`src/rtl/pipeline_hazard_ctrl_if.sv`:
```
// Pipeline-side signals of the hazard controller: ID/EX hazard inputs and the
// PC / pipeline-register control outputs it returns.
interface pipeline_hazard_ctrl_if;
  logic [4:0]  id_rs;
  logic [4:0]  id_rt;
  logic        id_uses_rs;
  logic        id_uses_rt;
  logic        ex_mem_read;
  logic [4:0]  ex_rt;
  logic        ex_branch_taken;
  logic        id_mdu_start;
  logic        id_mdu_is_div;
  logic        id_uses_hilo;
  logic        pc_en;
  logic        if_id_en;
  logic        if_id_flush;
  logic        id_ex_flush;
  logic        mdu_busy;
  logic        mdu_issue;
  logic [15:0] stall_count;

  // Pipeline datapath side: presents instruction info, obeys the controls.
  modport master (
    output id_rs, id_rt, id_uses_rs, id_uses_rt, ex_mem_read, ex_rt,
           ex_branch_taken, id_mdu_start, id_mdu_is_div, id_uses_hilo,
    input  pc_en, if_id_en, if_id_flush, id_ex_flush, mdu_busy, mdu_issue,
           stall_count
  );

  // Hazard controller side.
  modport slave (
    input  id_rs, id_rt, id_uses_rs, id_uses_rt, ex_mem_read, ex_rt,
           ex_branch_taken, id_mdu_start, id_mdu_is_div, id_uses_hilo,
    output pc_en, if_id_en, if_id_flush, id_ex_flush, mdu_busy, mdu_issue,
           stall_count
  );
endinterface

```
`src/rtl/pipeline_hazard_ctrl.sv`:
```
// Hazard controller for a 5-stage pipeline: load-use and HI/LO stalls, branch
// flushes, a multi-cycle MDU occupancy tracker and a saturating stall counter.
module pipeline_hazard_ctrl (
  input  logic                         clk,
  input  logic                         reset_n,
  pipeline_hazard_ctrl_if.slave        hz
);

  typedef enum logic {
    MDU_IDLE = 1'b0,
    MDU_RUN  = 1'b1
  } mdu_state_t;

  localparam logic [4:0] MULT_CNT = 5'd3;
  localparam logic [4:0] DIV_CNT  = 5'd31;

  mdu_state_t  state_reg;
  logic [4:0]  mdu_cnt_reg;
  logic [15:0] stall_count_reg;

  logic rs_match;
  logic rt_match;
  logic load_use;
  logic hilo_hazard;
  logic stall;
  logic mdu_busy;
  logic mdu_issue;

  // Register $0 is hardwired to zero, so a load targeting it never hazards.
  assign rs_match    = hz.id_uses_rs && (hz.id_rs == hz.ex_rt);
  assign rt_match    = hz.id_uses_rt && (hz.id_rt == hz.ex_rt);
  assign load_use    = hz.ex_mem_read && (hz.ex_rt != 5'd0) && (rs_match || rt_match);
  assign mdu_busy    = (state_reg == MDU_RUN);
  assign hilo_hazard = mdu_busy && (hz.id_uses_hilo || hz.id_mdu_start);
  assign stall       = (load_use || hilo_hazard) && !hz.ex_branch_taken;

  // A taken branch squashes the ID instruction, so it must not launch the MDU.
  assign mdu_issue   = (state_reg == MDU_IDLE) && hz.id_mdu_start &&
                       !stall && !hz.ex_branch_taken;

  assign hz.pc_en       = !stall;
  assign hz.if_id_en    = !stall;
  assign hz.if_id_flush = hz.ex_branch_taken;
  assign hz.id_ex_flush = hz.ex_branch_taken || stall;
  assign hz.mdu_busy    = mdu_busy;
  assign hz.mdu_issue   = mdu_issue;
  assign hz.stall_count = stall_count_reg;

  // Branch flushes do not touch MDU_RUN: an issued op is already committed.
  always_ff @(posedge clk or negedge reset_n) begin
    if (!reset_n) begin
      state_reg   <= MDU_IDLE;
      mdu_cnt_reg <= 5'd0;
    end else begin
      case (state_reg)
        MDU_IDLE: begin
          if (mdu_issue) begin
            state_reg   <= MDU_RUN;
            mdu_cnt_reg <= hz.id_mdu_is_div ? DIV_CNT : MULT_CNT;
          end
        end
        MDU_RUN: begin
          if (mdu_cnt_reg == 5'd0) begin
            state_reg <= MDU_IDLE;
          end else begin
            mdu_cnt_reg <= mdu_cnt_reg - 5'd1;
          end
        end
        default: begin
          state_reg   <= MDU_IDLE;
          mdu_cnt_reg <= 5'd0;
        end
      endcase
    end
  end

  always_ff @(posedge clk or negedge reset_n) begin
    if (!reset_n) begin
      stall_count_reg <= 16'd0;
    end else if (stall && (stall_count_reg != 16'hFFFF)) begin
      stall_count_reg <= stall_count_reg + 16'd1;
    end
  end

endmodule

```
`src/flat_wrapper.sv`:
```
// flat-port wrapper written by rule: the top's interface ports become plain ports
module pipeline_hazard_ctrl_flat 
  (clk, reset_n, hz_id_rs, hz_id_rt, hz_id_uses_rs, hz_id_uses_rt, hz_ex_mem_read, hz_ex_rt, hz_ex_branch_taken, hz_id_mdu_start, hz_id_mdu_is_div, hz_id_uses_hilo, hz_pc_en, hz_if_id_en, hz_if_id_flush, hz_id_ex_flush, hz_mdu_busy, hz_mdu_issue, hz_stall_count);
  pipeline_hazard_ctrl_if hz_i ();
  input  logic clk;
  input  logic reset_n;
  input wire logic [$bits(hz_i.id_rs)-1:0] hz_id_rs;
  input wire logic [$bits(hz_i.id_rt)-1:0] hz_id_rt;
  input wire logic [$bits(hz_i.id_uses_rs)-1:0] hz_id_uses_rs;
  input wire logic [$bits(hz_i.id_uses_rt)-1:0] hz_id_uses_rt;
  input wire logic [$bits(hz_i.ex_mem_read)-1:0] hz_ex_mem_read;
  input wire logic [$bits(hz_i.ex_rt)-1:0] hz_ex_rt;
  input wire logic [$bits(hz_i.ex_branch_taken)-1:0] hz_ex_branch_taken;
  input wire logic [$bits(hz_i.id_mdu_start)-1:0] hz_id_mdu_start;
  input wire logic [$bits(hz_i.id_mdu_is_div)-1:0] hz_id_mdu_is_div;
  input wire logic [$bits(hz_i.id_uses_hilo)-1:0] hz_id_uses_hilo;
  output wire logic [$bits(hz_i.pc_en)-1:0] hz_pc_en;
  output wire logic [$bits(hz_i.if_id_en)-1:0] hz_if_id_en;
  output wire logic [$bits(hz_i.if_id_flush)-1:0] hz_if_id_flush;
  output wire logic [$bits(hz_i.id_ex_flush)-1:0] hz_id_ex_flush;
  output wire logic [$bits(hz_i.mdu_busy)-1:0] hz_mdu_busy;
  output wire logic [$bits(hz_i.mdu_issue)-1:0] hz_mdu_issue;
  output wire logic [$bits(hz_i.stall_count)-1:0] hz_stall_count;
  assign hz_i.id_rs = hz_id_rs;
  assign hz_i.id_rt = hz_id_rt;
  assign hz_i.id_uses_rs = hz_id_uses_rs;
  assign hz_i.id_uses_rt = hz_id_uses_rt;
  assign hz_i.ex_mem_read = hz_ex_mem_read;
  assign hz_i.ex_rt = hz_ex_rt;
  assign hz_i.ex_branch_taken = hz_ex_branch_taken;
  assign hz_i.id_mdu_start = hz_id_mdu_start;
  assign hz_i.id_mdu_is_div = hz_id_mdu_is_div;
  assign hz_i.id_uses_hilo = hz_id_uses_hilo;
  assign hz_pc_en = hz_i.pc_en;
  assign hz_if_id_en = hz_i.if_id_en;
  assign hz_if_id_flush = hz_i.if_id_flush;
  assign hz_id_ex_flush = hz_i.id_ex_flush;
  assign hz_mdu_busy = hz_i.mdu_busy;
  assign hz_mdu_issue = hz_i.mdu_issue;
  assign hz_stall_count = hz_i.stall_count;
  pipeline_hazard_ctrl u_core (.clk(clk), .reset_n(reset_n), .hz(hz_i));
endmodule
```
`config.mk`:
```
export PLATFORM = ihp-sg13g2
export DESIGN_NAME = pipeline_hazard_ctrl_flat
export DESIGN_NICKNAME = d
export VERILOG_FILES = /design/src/rtl/pipeline_hazard_ctrl_if.sv /design/src/rtl/pipeline_hazard_ctrl.sv /design/src/flat_wrapper.sv
export SDC_FILE = /design/constraint.sdc
export NUM_CORES = 1
export LEC_CHECK = 0
export BUFFER_PORTS_ARGS = -buffer_cell sg13g2_buf_2
export CAP_MARGIN = 20
export CORE_MARGIN = 20
export CORE_UTILIZATION = 51
export CTS_CLUSTER_DIAMETER = 40
export DETAILED_ROUTE_END_ITERATION = 7
export HOLD_SLACK_MARGIN = 0.1
export PLACE_DENSITY = 0.79
export SETUP_SLACK_MARGIN = 0.3
export SLEW_MARGIN = 40
export SYNTH_ARGS = -nofsm -noshare
export SYNTH_HDL_FRONTEND = slang
export SYNTH_SLANG_ARGS = --single-unit
export TNS_END_PERCENT = 100
```
`constraint.sdc`:
```
create_clock -name clk -period 1.51 [get_ports clk]
set_input_delay 0.0755 -clock clk [delete_from_list [all_inputs] [get_ports clk]]
set_output_delay 0.0755 -clock clk [all_outputs]
set_load 0.01 [all_outputs]
```
==> results of run 1 <==
## repair_timing
action,in CTS,in global routing
gates resized for setup,11,7
endpoints found under the hold margin,3,0
setup buffers,13,7
hold buffers,1,0
pin swaps,4,10
endpoints found under the setup margin,12,21
cloned,0,0
## synthesized netlist by cell type, types with 2 or more instances
master	number	share of area (%)
dfrbpq_1	22	49
a221oi_1	5	3.3
and4_1	3	2.0
and3_1	3	1.7
a21oi_1	3	1.2
xnor2_1	14	9.2
nand2_1	5	1.6
nor2b_1	6	2.5
nand3_1	6	2.5
nand2b_1	4	1.6
and2_1	5	2.1
nand4_1	4	2.0
buf_1	2	0.66
xor2_1	12	7.9
inv_1	6	1.5
nor3_1	2	0.82
o21ai_1	7	2.9
a22oi_1	3	1.5
## how the worst min path moves through the flow
stage	start	slack (ps)	cells past startpoint	end
after floorplan	reset_n	170	0	u_core.hz.mdu_busy
after global placement	reset_n	280	1	u_core.hz.stall_count[12]
final	hz_id_mdu_is_div	100	3	u_core.mdu_cnt_reg[3]
after CTS	hz_id_mdu_is_div	100	3	u_core.mdu_cnt_reg[3]
after global routing	hz_id_mdu_is_div	110	3	u_core.mdu_cnt_reg[3]
after detailed placement	u_core.hz.stall_count[12]	280	1	u_core.hz.stall_count[12]
## cells by family (layout without fill, tap and decap cells)
logic type	count (synthesis)	count (layout)	synth area share (%)
and+or+nand+nor	46	46	21.5
AOI/OAI and AO/OA	18	18	8.88
buffers and inverters	10	85	3.62
DFF	22	22	48.9
xor gates and xnor gates	26	26	17.1
## area by class of cell
type,count,area [um2]
Sequential cell,22,1100
Multi-Input combinational cell,90,1090
Fill cell,180,1040
Timing Repair Buffer,71,633
Clock buffer,6,52.6
Inverter,6,32.7
Clock inverter,2,10.9
## where the power goes
part           internal [mW]  switching [mW]  total [mW]
clock network         0.0775           0.130       0.208
registers              0.996          0.0725        1.07
logic                  0.269           0.239       0.509
total                   1.34           0.442        1.78
## through the flow
| stage | cell area, um2 | util, % | power (mW) |
|---|---|---|---|
| finish | 2910 | 73.8 | 1.78 |
| global route | 2910 | 73.8 | 1.87 |
| CTS | 2810 | 71.1 | 1.74 |
| detailed placement | 2610 | 66.0 | 1.51 |
| global placement | 2610 | 66.0 | 1.49 |
| floorplan | 2210 | - | 1.35 |
## cells in the final DEF (no fill, tap or decap), drive strengths merged
cell         instances
buf                 76
dfrbpq              22
xnor2               14
xor2                12
inv                  8
o21ai                7
nor2b                7
nand3                6
and2                 5
a221oi               5
nand2                5
nand2b               4
nand4                4
and4                 4
a22oi                3
and3                 3
a21oi                3
nor4                 2
nor3                 2
or4                  1
or2                  1
nand3b               1
nor2                 1
dlygate4sd3          1
## routing by layer
metal | global-route usage, % | vias to the layer above | wire length [um]
Metal5 | 0 | - | 0
Metal4 | 0 | 0 | 99
Metal3 | 8.13 | 28 | 1780
Metal2 | 19.0 | 521 | 2990
Metal1 | - | 594 | -
## worst register-to-register path, delay by kind of cell, from the launching register on
kind / cells / stage delay, ps
and+or+nand+nor: 5 / 620
DFF: 1 / 220
AOI/OAI and AO/OA: 1 / 190
buffers and inverters: 1 / 140
==> out/metrics.cfg, run 1 <==
[setup_path]
cp_slowest_stage_delay_ps=220
crit_end=u_core.hz.stall_count[15]
reg2reg_to=u_core.hz.stall_count[15]
slowest_stage=dfrbpq_2
required_ps=1620
path_depth=7
path_cells=and4_1 -> and4_1 -> nand3b_1 -> o21ai_1 -> buf_2 -> nand3_1 -> nand2b_1
worstReg2RegStart=u_core.hz.stall_count[7]
crit_type=flop to flop
path_delay_family=simple AND/OR/NAND/NOR gates
cp.arrival_ps=1380
path_buf_inv=1
crit_start=u_core.hz.stall_count[7]
r2r_cells=7
start_kind=flop
crit_top_cell=and4_1
critPathCaptureType=flop
path_max_fanout=5
regToRegSetupSlack_ps=240

[clock_tree]
cts_tree=built
clockRootBuffer=buf_2
insertion_delay_ps=220
numCtsBuffers=5
cts.path.max_buffers=2
h-tree-depth=2
clk_pin_slew_worst_paths_ps=80
clock-sinks=22

[global_route]
track_usage_pct=6.41
gr-total-overflow=0
grt_max_degree=9
antenna_found_initial=0
grt_pass1_vias=1139
grt_pass1_wl_um=7600

[timing]
setup_ws_ps=236
setup_violations=0
holdWs_ps=100
drv_slew=0
worst-slew-pin-transition_ps=212
maxSlewHeadroom_pct=91.6
fanout_violations=0
fmax_ghz=0.785
tns_ps=0
skew_ps=13.9
rsz0062_at_grt=yes
hold_violations=0
finalCritPeriodShare_pct=84.4
post-route-min-period_ps=1270

[floorplanning]
num_tap_cells=0
die_x_um=106
die_y_um=106
initial_core_util_pct=55.9
rows=16
coreArea_um2=3950
die_area_um2=11200
ios=46

[finish]
n_antenna_cell=0
fin_cells=197
final_layout_size_suffix_gt1_share_pct=37.6
largest_reg_flops=16
nets=220
areaGrowthSynthToFinish_pct=32.0

[logic_synthesis]
synthCells=122
synth.distinct_cells=28
synth_nets=146
synth_ff_type=dfrbpq_1
yosys_warnings=1
synth.cell_area_um2=2210
postSynthAreaPerCell_um2=18.1
synth-seq-cells=22
seq_area_frac_synth_pct=48.9

[drt]
dr.first_iter.drc_count=105
drt-wirelength-per-cell_um=24.7
wl_um=4870
vias_per_cell=5.80
ant_nets=0
vias=1143
drc=0
first_pass_iters=5

[placement]
hpwl_um=3750
dp_cells=168
gp_congestion=0.493
io_buffer_count=45
post-place-ws_ps=149

[power]
p_per_area_nw_per_um2=613
ir_drop_v=0.00343
power.leakage_nw=84.8

[worst_hold_path]
min_path_type=input port to flop

[job]
drv_cap=0

[run_status]
status=finished clean

Note: power is estimated with default switching activity, not from simulation.
==> run 2, diff against run 1 <==
--- a/config.mk
+++ b/config.mk
@@ -5,14 +5,15 @@
 export SDC_FILE = /design/constraint.sdc
 export NUM_CORES = 1
 export LEC_CHECK = 0
+export ABC_AREA = 1
 export BUFFER_PORTS_ARGS = -buffer_cell sg13g2_buf_2
 export CAP_MARGIN = 20
 export CORE_MARGIN = 20
-export CORE_UTILIZATION = 51
+export CORE_UTILIZATION = 47
 export CTS_CLUSTER_DIAMETER = 40
 export DETAILED_ROUTE_END_ITERATION = 7
 export HOLD_SLACK_MARGIN = 0.1
-export PLACE_DENSITY = 0.79
+export PLACE_DENSITY = 0.75
 export SETUP_SLACK_MARGIN = 0.3
 export SLEW_MARGIN = 40
 export SYNTH_ARGS = -nofsm -noshare
==> constraint.sdc (replaced) <==
create_clock -name clk -period 1.1 [get_ports clk]
set_input_delay 0.055 -clock clk [delete_from_list [all_inputs] [get_ports clk]]
set_output_delay 0.055 -clock clk [all_outputs]
set_load 0.01 [all_outputs]
==> out/metrics.cfg, run 2 <==
[setup_path]
critPathCaptureType=flop
crit_top_cell=nand2_2
r2r_cells=11  ; +4
path_buf_inv=1  ; unchanged
cp_slowest_stage_delay_ps=190  ; -30 ps
path_cells=nand2_2 -> nor3_2 -> nand4_1 -> nor3_2 -> nand3_1 -> nor3_2 -> nand3_1 -> nand2_2 -> buf_8 -> nand2_2 -> nand2_2
worstReg2RegStart=u_core.hz.stall_count[1]
required_ps=1170  ; -450 ps
reg2reg_to=u_core.hz.stall_count[1]
cp.arrival_ps=1500  ; +120 ps
regToRegSetupSlack_ps=-330  ; -560 ps
path_max_fanout=8  ; +3
start_kind=flop
slowest_stage=dfrbpq_2
path_delay_family=simple AND/OR/NAND/NOR gates
crit_type=flop to flop

[job]
drv_cap=0  ; unchanged

[logic_synthesis]
synth_nets=208  ; +42%
postSynthAreaPerCell_um2=13.7  ; -24%
synthCells=184  ; +51%
synth_area_leader_cell=dfrbpq_1
synth.cell_area_um2=2520  ; +14%
synth_common_cells=nand2_1, inv_1, dfrbpq_1, nand3_1, o21ai_1
yosys_warnings=1  ; unchanged
synth-seq-cells=22  ; unchanged
ys_top_cells_by_area=dfrbpq_1, nand2_1, nand3_1, nand2_2, o21ai_1
synth_ff_type=dfrbpq_1
synth.distinct_cells=21  ; -25%
yosysMostFrequentCell=nand2_1
seq_area_frac_synth_pct=42.7  ; -6.1 points
netlist.area_leader.share_pct=42.7  ; -6.1 points

[floorplanning]
die_area_um2=12800  ; +15%
num_tap_cells=0  ; unchanged
die_x_um=113  ; +7.1%
coreArea_um2=4960  ; +26%
initial_core_util_pct=50.8  ; -5.1 points
die_y_um=113  ; +7.1%
ios=46  ; unchanged
rows=18  ; +2

[drt]
vias=1442  ; +26%
drc=0  ; unchanged
drt-wirelength-per-cell_um=20.3  ; -18%
ant_nets=0  ; unchanged
first_pass_iters=4  ; -1
vias_per_cell=4.96  ; -15%
dr.first_iter.drc_count=65  ; -38%
wl_um=5900  ; +21%

[worst_hold_path]
hold-path-endpoint=u_core.mdu_cnt_reg[4]
min_from=hz_id_mdu_is_div
min_path_type=input port to flop
holdPathStages=5  ; +2

[global_route]
track_usage_pct=6.51  ; +0.11 points
grt_pass1_wl_um=9160  ; +20%
grt_max_degree=9  ; unchanged
grt_pass1_vias=1482  ; +30%
antenna_found_initial=0  ; unchanged
gr-total-overflow=0  ; unchanged

[timing]
skew_ps=5.52  ; -8.34 ps
finalCritPeriodShare_pct=130  ; +45 points
fanout_violations=0  ; unchanged
tns_ps=-4600  ; -4600 ps
maxSlewHeadroom_pct=91.9  ; +0.37 points
fmax_ghz=0.701  ; -11%
hold_violations=0  ; unchanged
holdWs_ps=137  ; +37.2 ps
setup_ws_ps=-326  ; -562 ps
post-route-min-period_ps=1430  ; +152 ps
drv_slew=0  ; unchanged
rsz0062_at_grt=yes
worst-slew-pin-transition_ps=203  ; -9.25 ps
setup_violations=16  ; +16

[power]
total_power_mw=3.01  ; +69%
power.leakage_nw=98.5  ; +16%
ir_drop_v=0.00933  ; +170%
p_per_area_nw_per_um2=788  ; +29%

[finish]
final_cell_mix=buf_1, buf_2, nand2_2, nand3_1, dfrbpq_1
areaGrowthSynthToFinish_pct=51.6
fin_cells=291  ; +48%
n_antenna_cell=0  ; unchanged
fill_cells=238  ; +32%
nets=314  ; +43%
finish.utilization_pct=77.0  ; +3.3 points
largest_reg_flops=16  ; unchanged
final_layout_size_suffix_gt1_share_pct=40.5  ; +3.0 points
final_area_um2=3820  ; +31%
mostFrequentLayoutCell=buf_1

[placement]
hpwl_um=4310  ; +15%
gp_congestion=0.499  ; +1.2%
place_area_um2=3320  ; +27%
dp_cells=266  ; +58%
io_buffer_count=45  ; unchanged
post-place-ws_ps=-278  ; -427 ps

[clock_tree]
clockRootBuffer=buf_4
clk_pin_slew_worst_paths_ps=50  ; -30 ps
numCtsBuffers=5  ; unchanged
clock-sinks=22  ; unchanged
cts.path.max_buffers=2  ; unchanged
cts_tree=built
h-tree-depth=2  ; unchanged
insertion_delay_ps=190  ; -30 ps

[run_status]
status=complete, but fails checks
violations=negative setup slack

[run 2: cell count changes after synthesis, moves of 4 or more]
| cell | delta |
|---|---|
| nand2_1 | +24 |
| inv_1 | +17 |
| nand3_1 | +14 |
| nand2_2 | +12 |
| nor2_1 | +10 |
| xnor2_1 | -8 |
| o21ai_1 | +7 |
| a21oi_1 | +6 |
| a221oi_1 | -5 |
| and2_1 | -5 |
| xor2_1 | -5 |
| nor2b_1 | +4 |
[run 2: worst max path at each step]
stage / start / end / slack, ps / cells after the start
2_1_floorplan: u_core.hz.stall_count[0] / u_core.hz.stall_count[4] / -600 / 11
3_3_place_gp: u_core.hz.stall_count[1] / u_core.hz.stall_count[5] / -210 / 10
3_5_place_dp: u_core.hz.stall_count[3] / u_core.hz.stall_count[12] / -280 / 10
4_1_cts: u_core.hz.stall_count[1] / u_core.hz.stall_count[3] / -290 / 11
5_1_grt: u_core.hz.stall_count[1] / u_core.hz.stall_count[1] / -480 / 11
6_report: u_core.hz.stall_count[1] / u_core.hz.stall_count[1] / -330 / 11
[run 2: layout make-up]
type	instances	area [um2]	share of cell area [%]
clock inverters	2	10.9	0.285
clock buffers	6	79.8	2.09
repair buffers	105	1090	28.6
multi-input cells	133	1380	36.1
inverters	23	174	4.56
flip-flops and latches	22	1090	28.4
[run 2: what timing repair did]
item                                    4_1_cts  5_1_grt
endpoints found under the setup margin       26       26
gates resized for setup                      18       24
setup buffers                                12        4
pin swaps                                    11       11
hold buffers                                  0        1
hold endpoints to repair                      0        2
[run 2: kinds of logic after synthesis]
logic type | count (synthesis) | synth area share (%)
xor+xnor | 13 | 7.48
buf+inv | 29 | 7.41
simple gates | 96 | 33.7
compound gates | 24 | 8.70
flops | 22 | 42.7
[run 2: worst reg2reg max path, stage by stage, from the launching register on]
cell	delay, ps
dfrbpq_2	190
nand2_2	60
nor3_2	90
nand4_1	170
nor3_2	110
nand3_1	120
nor3_2	100
nand3_1	160
nand2_2	100
buf_8	110
nand2_2	60
nand2_2	40
[run 2: power by group]
group | internal (mW) | total (mW) | switching, mW
Sequential | 1.37 | 1.45 | 0.0862
Combinational | 0.604 | 1.20 | 0.598
Clock | 0.183 | 0.357 | 0.174
Total | 2.16 | 3.01 | 0.858
[run 2: routing by layer]
layer | vias to the layer above | GRT usage [%] | share of wire (%) | routed length [um]
Metal1 | 818 | - | - | -
Metal2 | 597 | 18.8 | 62 | 3650
Metal3 | 27 | 8.61 | 34 | 2020
Metal4 | 0 | 0 | 3.8 | 225
Metal5 | - | 0 | 0 | 0
==> run 3, diff against run 2 <==
--- a/config.mk
+++ b/config.mk
@@ -6,14 +6,15 @@
 export NUM_CORES = 1
 export LEC_CHECK = 0
 export ABC_AREA = 1
-export BUFFER_PORTS_ARGS = -buffer_cell sg13g2_buf_2
 export CAP_MARGIN = 20
 export CORE_MARGIN = 20
-export CORE_UTILIZATION = 47
+export CORE_UTILIZATION = 56
 export CTS_CLUSTER_DIAMETER = 40
 export DETAILED_ROUTE_END_ITERATION = 7
+export DONT_BUFFER_PORTS = 1
 export HOLD_SLACK_MARGIN = 0.1
 export PLACE_DENSITY = 0.75
+export RECOVER_POWER = 25
 export SETUP_SLACK_MARGIN = 0.3
 export SLEW_MARGIN = 40
 export SYNTH_ARGS = -nofsm -noshare
==> out/metrics.cfg, run 3 (synthesis gave the netlist of run 2 again) <==
[placement]
io_buffer_count=0  ; -100%
post-place-ws_ps=-266  ; +12.4 ps
gp_congestion=0.540  ; +8.2%
place_area_um2=2870  ; -14%
hpwl_um=4010  ; -7.0%

[floorplanning]
die_y_um=107  ; -5.4%
die_x_um=107  ; -5.4%
rows=17  ; -1
num_tap_cells=0  ; unchanged
coreArea_um2=4290  ; -14%
initial_core_util_pct=58.8  ; +8.0 points
ios=46  ; unchanged
die_area_um2=11500  ; -11%

[clock_tree]
insertion_delay_ps=200  ; about the same
h-tree-depth=2  ; unchanged
cts.path.max_buffers=2  ; unchanged
numCtsBuffers=5  ; unchanged
clk_pin_slew_worst_paths_ps=70  ; +20 ps
cts_hold_buf=2  ; +2
clock-sinks=22  ; unchanged
clockRootBuffer=buf_2
cts_tree=built

[drt]
drt-wirelength-per-cell_um=21.8  ; +7.8%
drc=0  ; unchanged
vias_per_cell=5.48  ; +11%
dr.first_iter.drc_count=52  ; -20%
wl_um=5240  ; -11%
ant_nets=0  ; unchanged
vias=1316  ; -8.7%
first_pass_iters=4  ; unchanged

[job]
drv_cap=0  ; unchanged

[setup_path]
crit_start=u_core.hz.stall_count[1]
slowest_stage=dfrbpq_2
crit_type=flop to flop
critPathCaptureType=flop
path_cells=nand2_2 -> nor3_2 -> nand4_1 -> nor3_2 -> nand3_1 -> nor3_2 -> buf_1 -> buf_2 -> nand3_1 -> nor3_2 -> nor2b_1
cp.arrival_ps=1520  ; +20 ps
worstReg2RegStart=u_core.hz.stall_count[1]
path_max_fanout=5  ; -3
path_delay_family=simple AND/OR/NAND/NOR gates
start_kind=flop
regToRegSetupSlack_ps=-320  ; about the same
required_ps=1200  ; +30 ps
path_buf_inv=2  ; +1
cp_slowest_stage_delay_ps=210  ; +20 ps
crit_top_cell=nor3_2

[global_route]
track_usage_pct=6.72  ; +0.20 points
grt_max_degree=23  ; +14
grt_pass1_wl_um=8180  ; -11%
gr-total-overflow=0  ; unchanged
grt_pass1_vias=1302  ; -12%
antenna_found_initial=0  ; unchanged

[worst_hold_path]
min_from=hz_ex_branch_taken
min_path_type=input port to flop

[finish]
largest_reg_flops=16  ; unchanged
final_layout_size_suffix_gt1_share_pct=27.1  ; -13 points
areaGrowthSynthToFinish_pct=25.7
final_area_um2=3170  ; -17%
mostFrequentLayoutCell=buf_1
nets=263  ; -16%
n_antenna_cell=0  ; unchanged
final_cell_mix=buf_1, nand2_1, nand3_1, inv_1, nand2_2
finish.utilization_pct=73.9  ; -3.1 points

[run_status]
status=complete, but fails checks
violations=negative setup slack

[power]
ir_drop_v=0.00684  ; -27%
total_power_mw=2.68  ; -11%
power.leakage_nw=90.9  ; -7.8%
p_per_area_nw_per_um2=844  ; +7.1%

[timing]
fanout_violations=0  ; unchanged
rsz0062_at_grt=yes
post-route-min-period_ps=1420  ; -3.69 ps
hold_violations=0  ; unchanged
worst-slew-pin-transition_ps=227  ; +24.4 ps
setup_ws_ps=-322  ; +3.69 ps
fmax_ghz=0.703  ; +0.26%
finalCritPeriodShare_pct=129  ; -0.34 points
maxSlewHeadroom_pct=90.9  ; -0.97 points
skew_ps=12.7  ; +7.17 ps
drv_slew=0  ; unchanged
setup_violations=16  ; unchanged
holdWs_ps=86.7  ; -50.6 ps

==> run 3: cell count changes in the layout (fill, tap and decap cells not counted), sizes merged <==
cell | previous run | this run
buf | 110 | 58
dlygate4sd3 | 1 | 2
==> run 3: per-stage QoR <==
step | TNS, ps | cells
6_report | -4730 | 240
5_1_grt | -6320 | 240
4_1_cts | -4320 | 235
3_5_place_dp | -3990 | 216
3_3_place_gp | -3050 | 216
2_1_floorplan | -8820 | 184
==> run 3: worst reg2reg max path: stages (launching register included) <==
cell and delay, ps:
dfrbpq_2 210, nand2_2 60, nor3_2 90, nand4_1 150, nor3_2 110, nand3_1 130, nor3_2 110, buf_1 100
buf_2 90, nand3_1 120, nor3_2 100, nor2b_1 40
==> run 3: path summary, 6_finish.rpt <==
| kind | end | depth (start not counted) |
|---|---|---|
| worst max-delay path | u_core.hz.stall_count[14] | 11 |
| worst min-delay path | u_core.hz.stall_count[15] | 3 |
| worst max register to register | u_core.hz.stall_count[14] | 11 |
| worst min register to register | u_core.mdu_cnt_reg[2] | 2 |
| max in group asynchronous | u_core.hz.stall_count[4] | 3 |
| min in group asynchronous | u_core.hz.stall_count[8] | 2 |
==> run 3: layer usage <==
metal / global-route usage, % / up-vias / routed length (um)
Metal1: - / 718 / -
Metal2: 17.4 / 568 / 2870
Metal3: 10.4 / 30 / 2240
Metal4: 0 / 0 / 135
Metal5: 0 / - / 0
==> run 3: cell type report <==
class / instances / area [um2]
clock buffers: 6 / 52.6
flip-flops and latches: 22 / 1090
clock inverters: 2 / 10.9
fillers: 195 / 1120
multi-input cells: 133 / 1330
repair buffers: 54 / 513
inverters: 23 / 171
==> run 3: where the power goes <==
part | internal [mW] | switching (mW)
Clock | 0.107 | 0.178
Sequential | 1.36 | 0.0890
Combinational | 0.419 | 0.520
Total | 1.89 | 0.787
==> run 3: timing repair <==
item / in CTS / in global routing
endpoints found under the setup margin: 26 / 42
gates resized for setup: 16 / 10
endpoints found under the hold margin: 26 / 1
setup buffers: 9 / 2
pin swaps: 7 / 7
cloned: 0 / 0
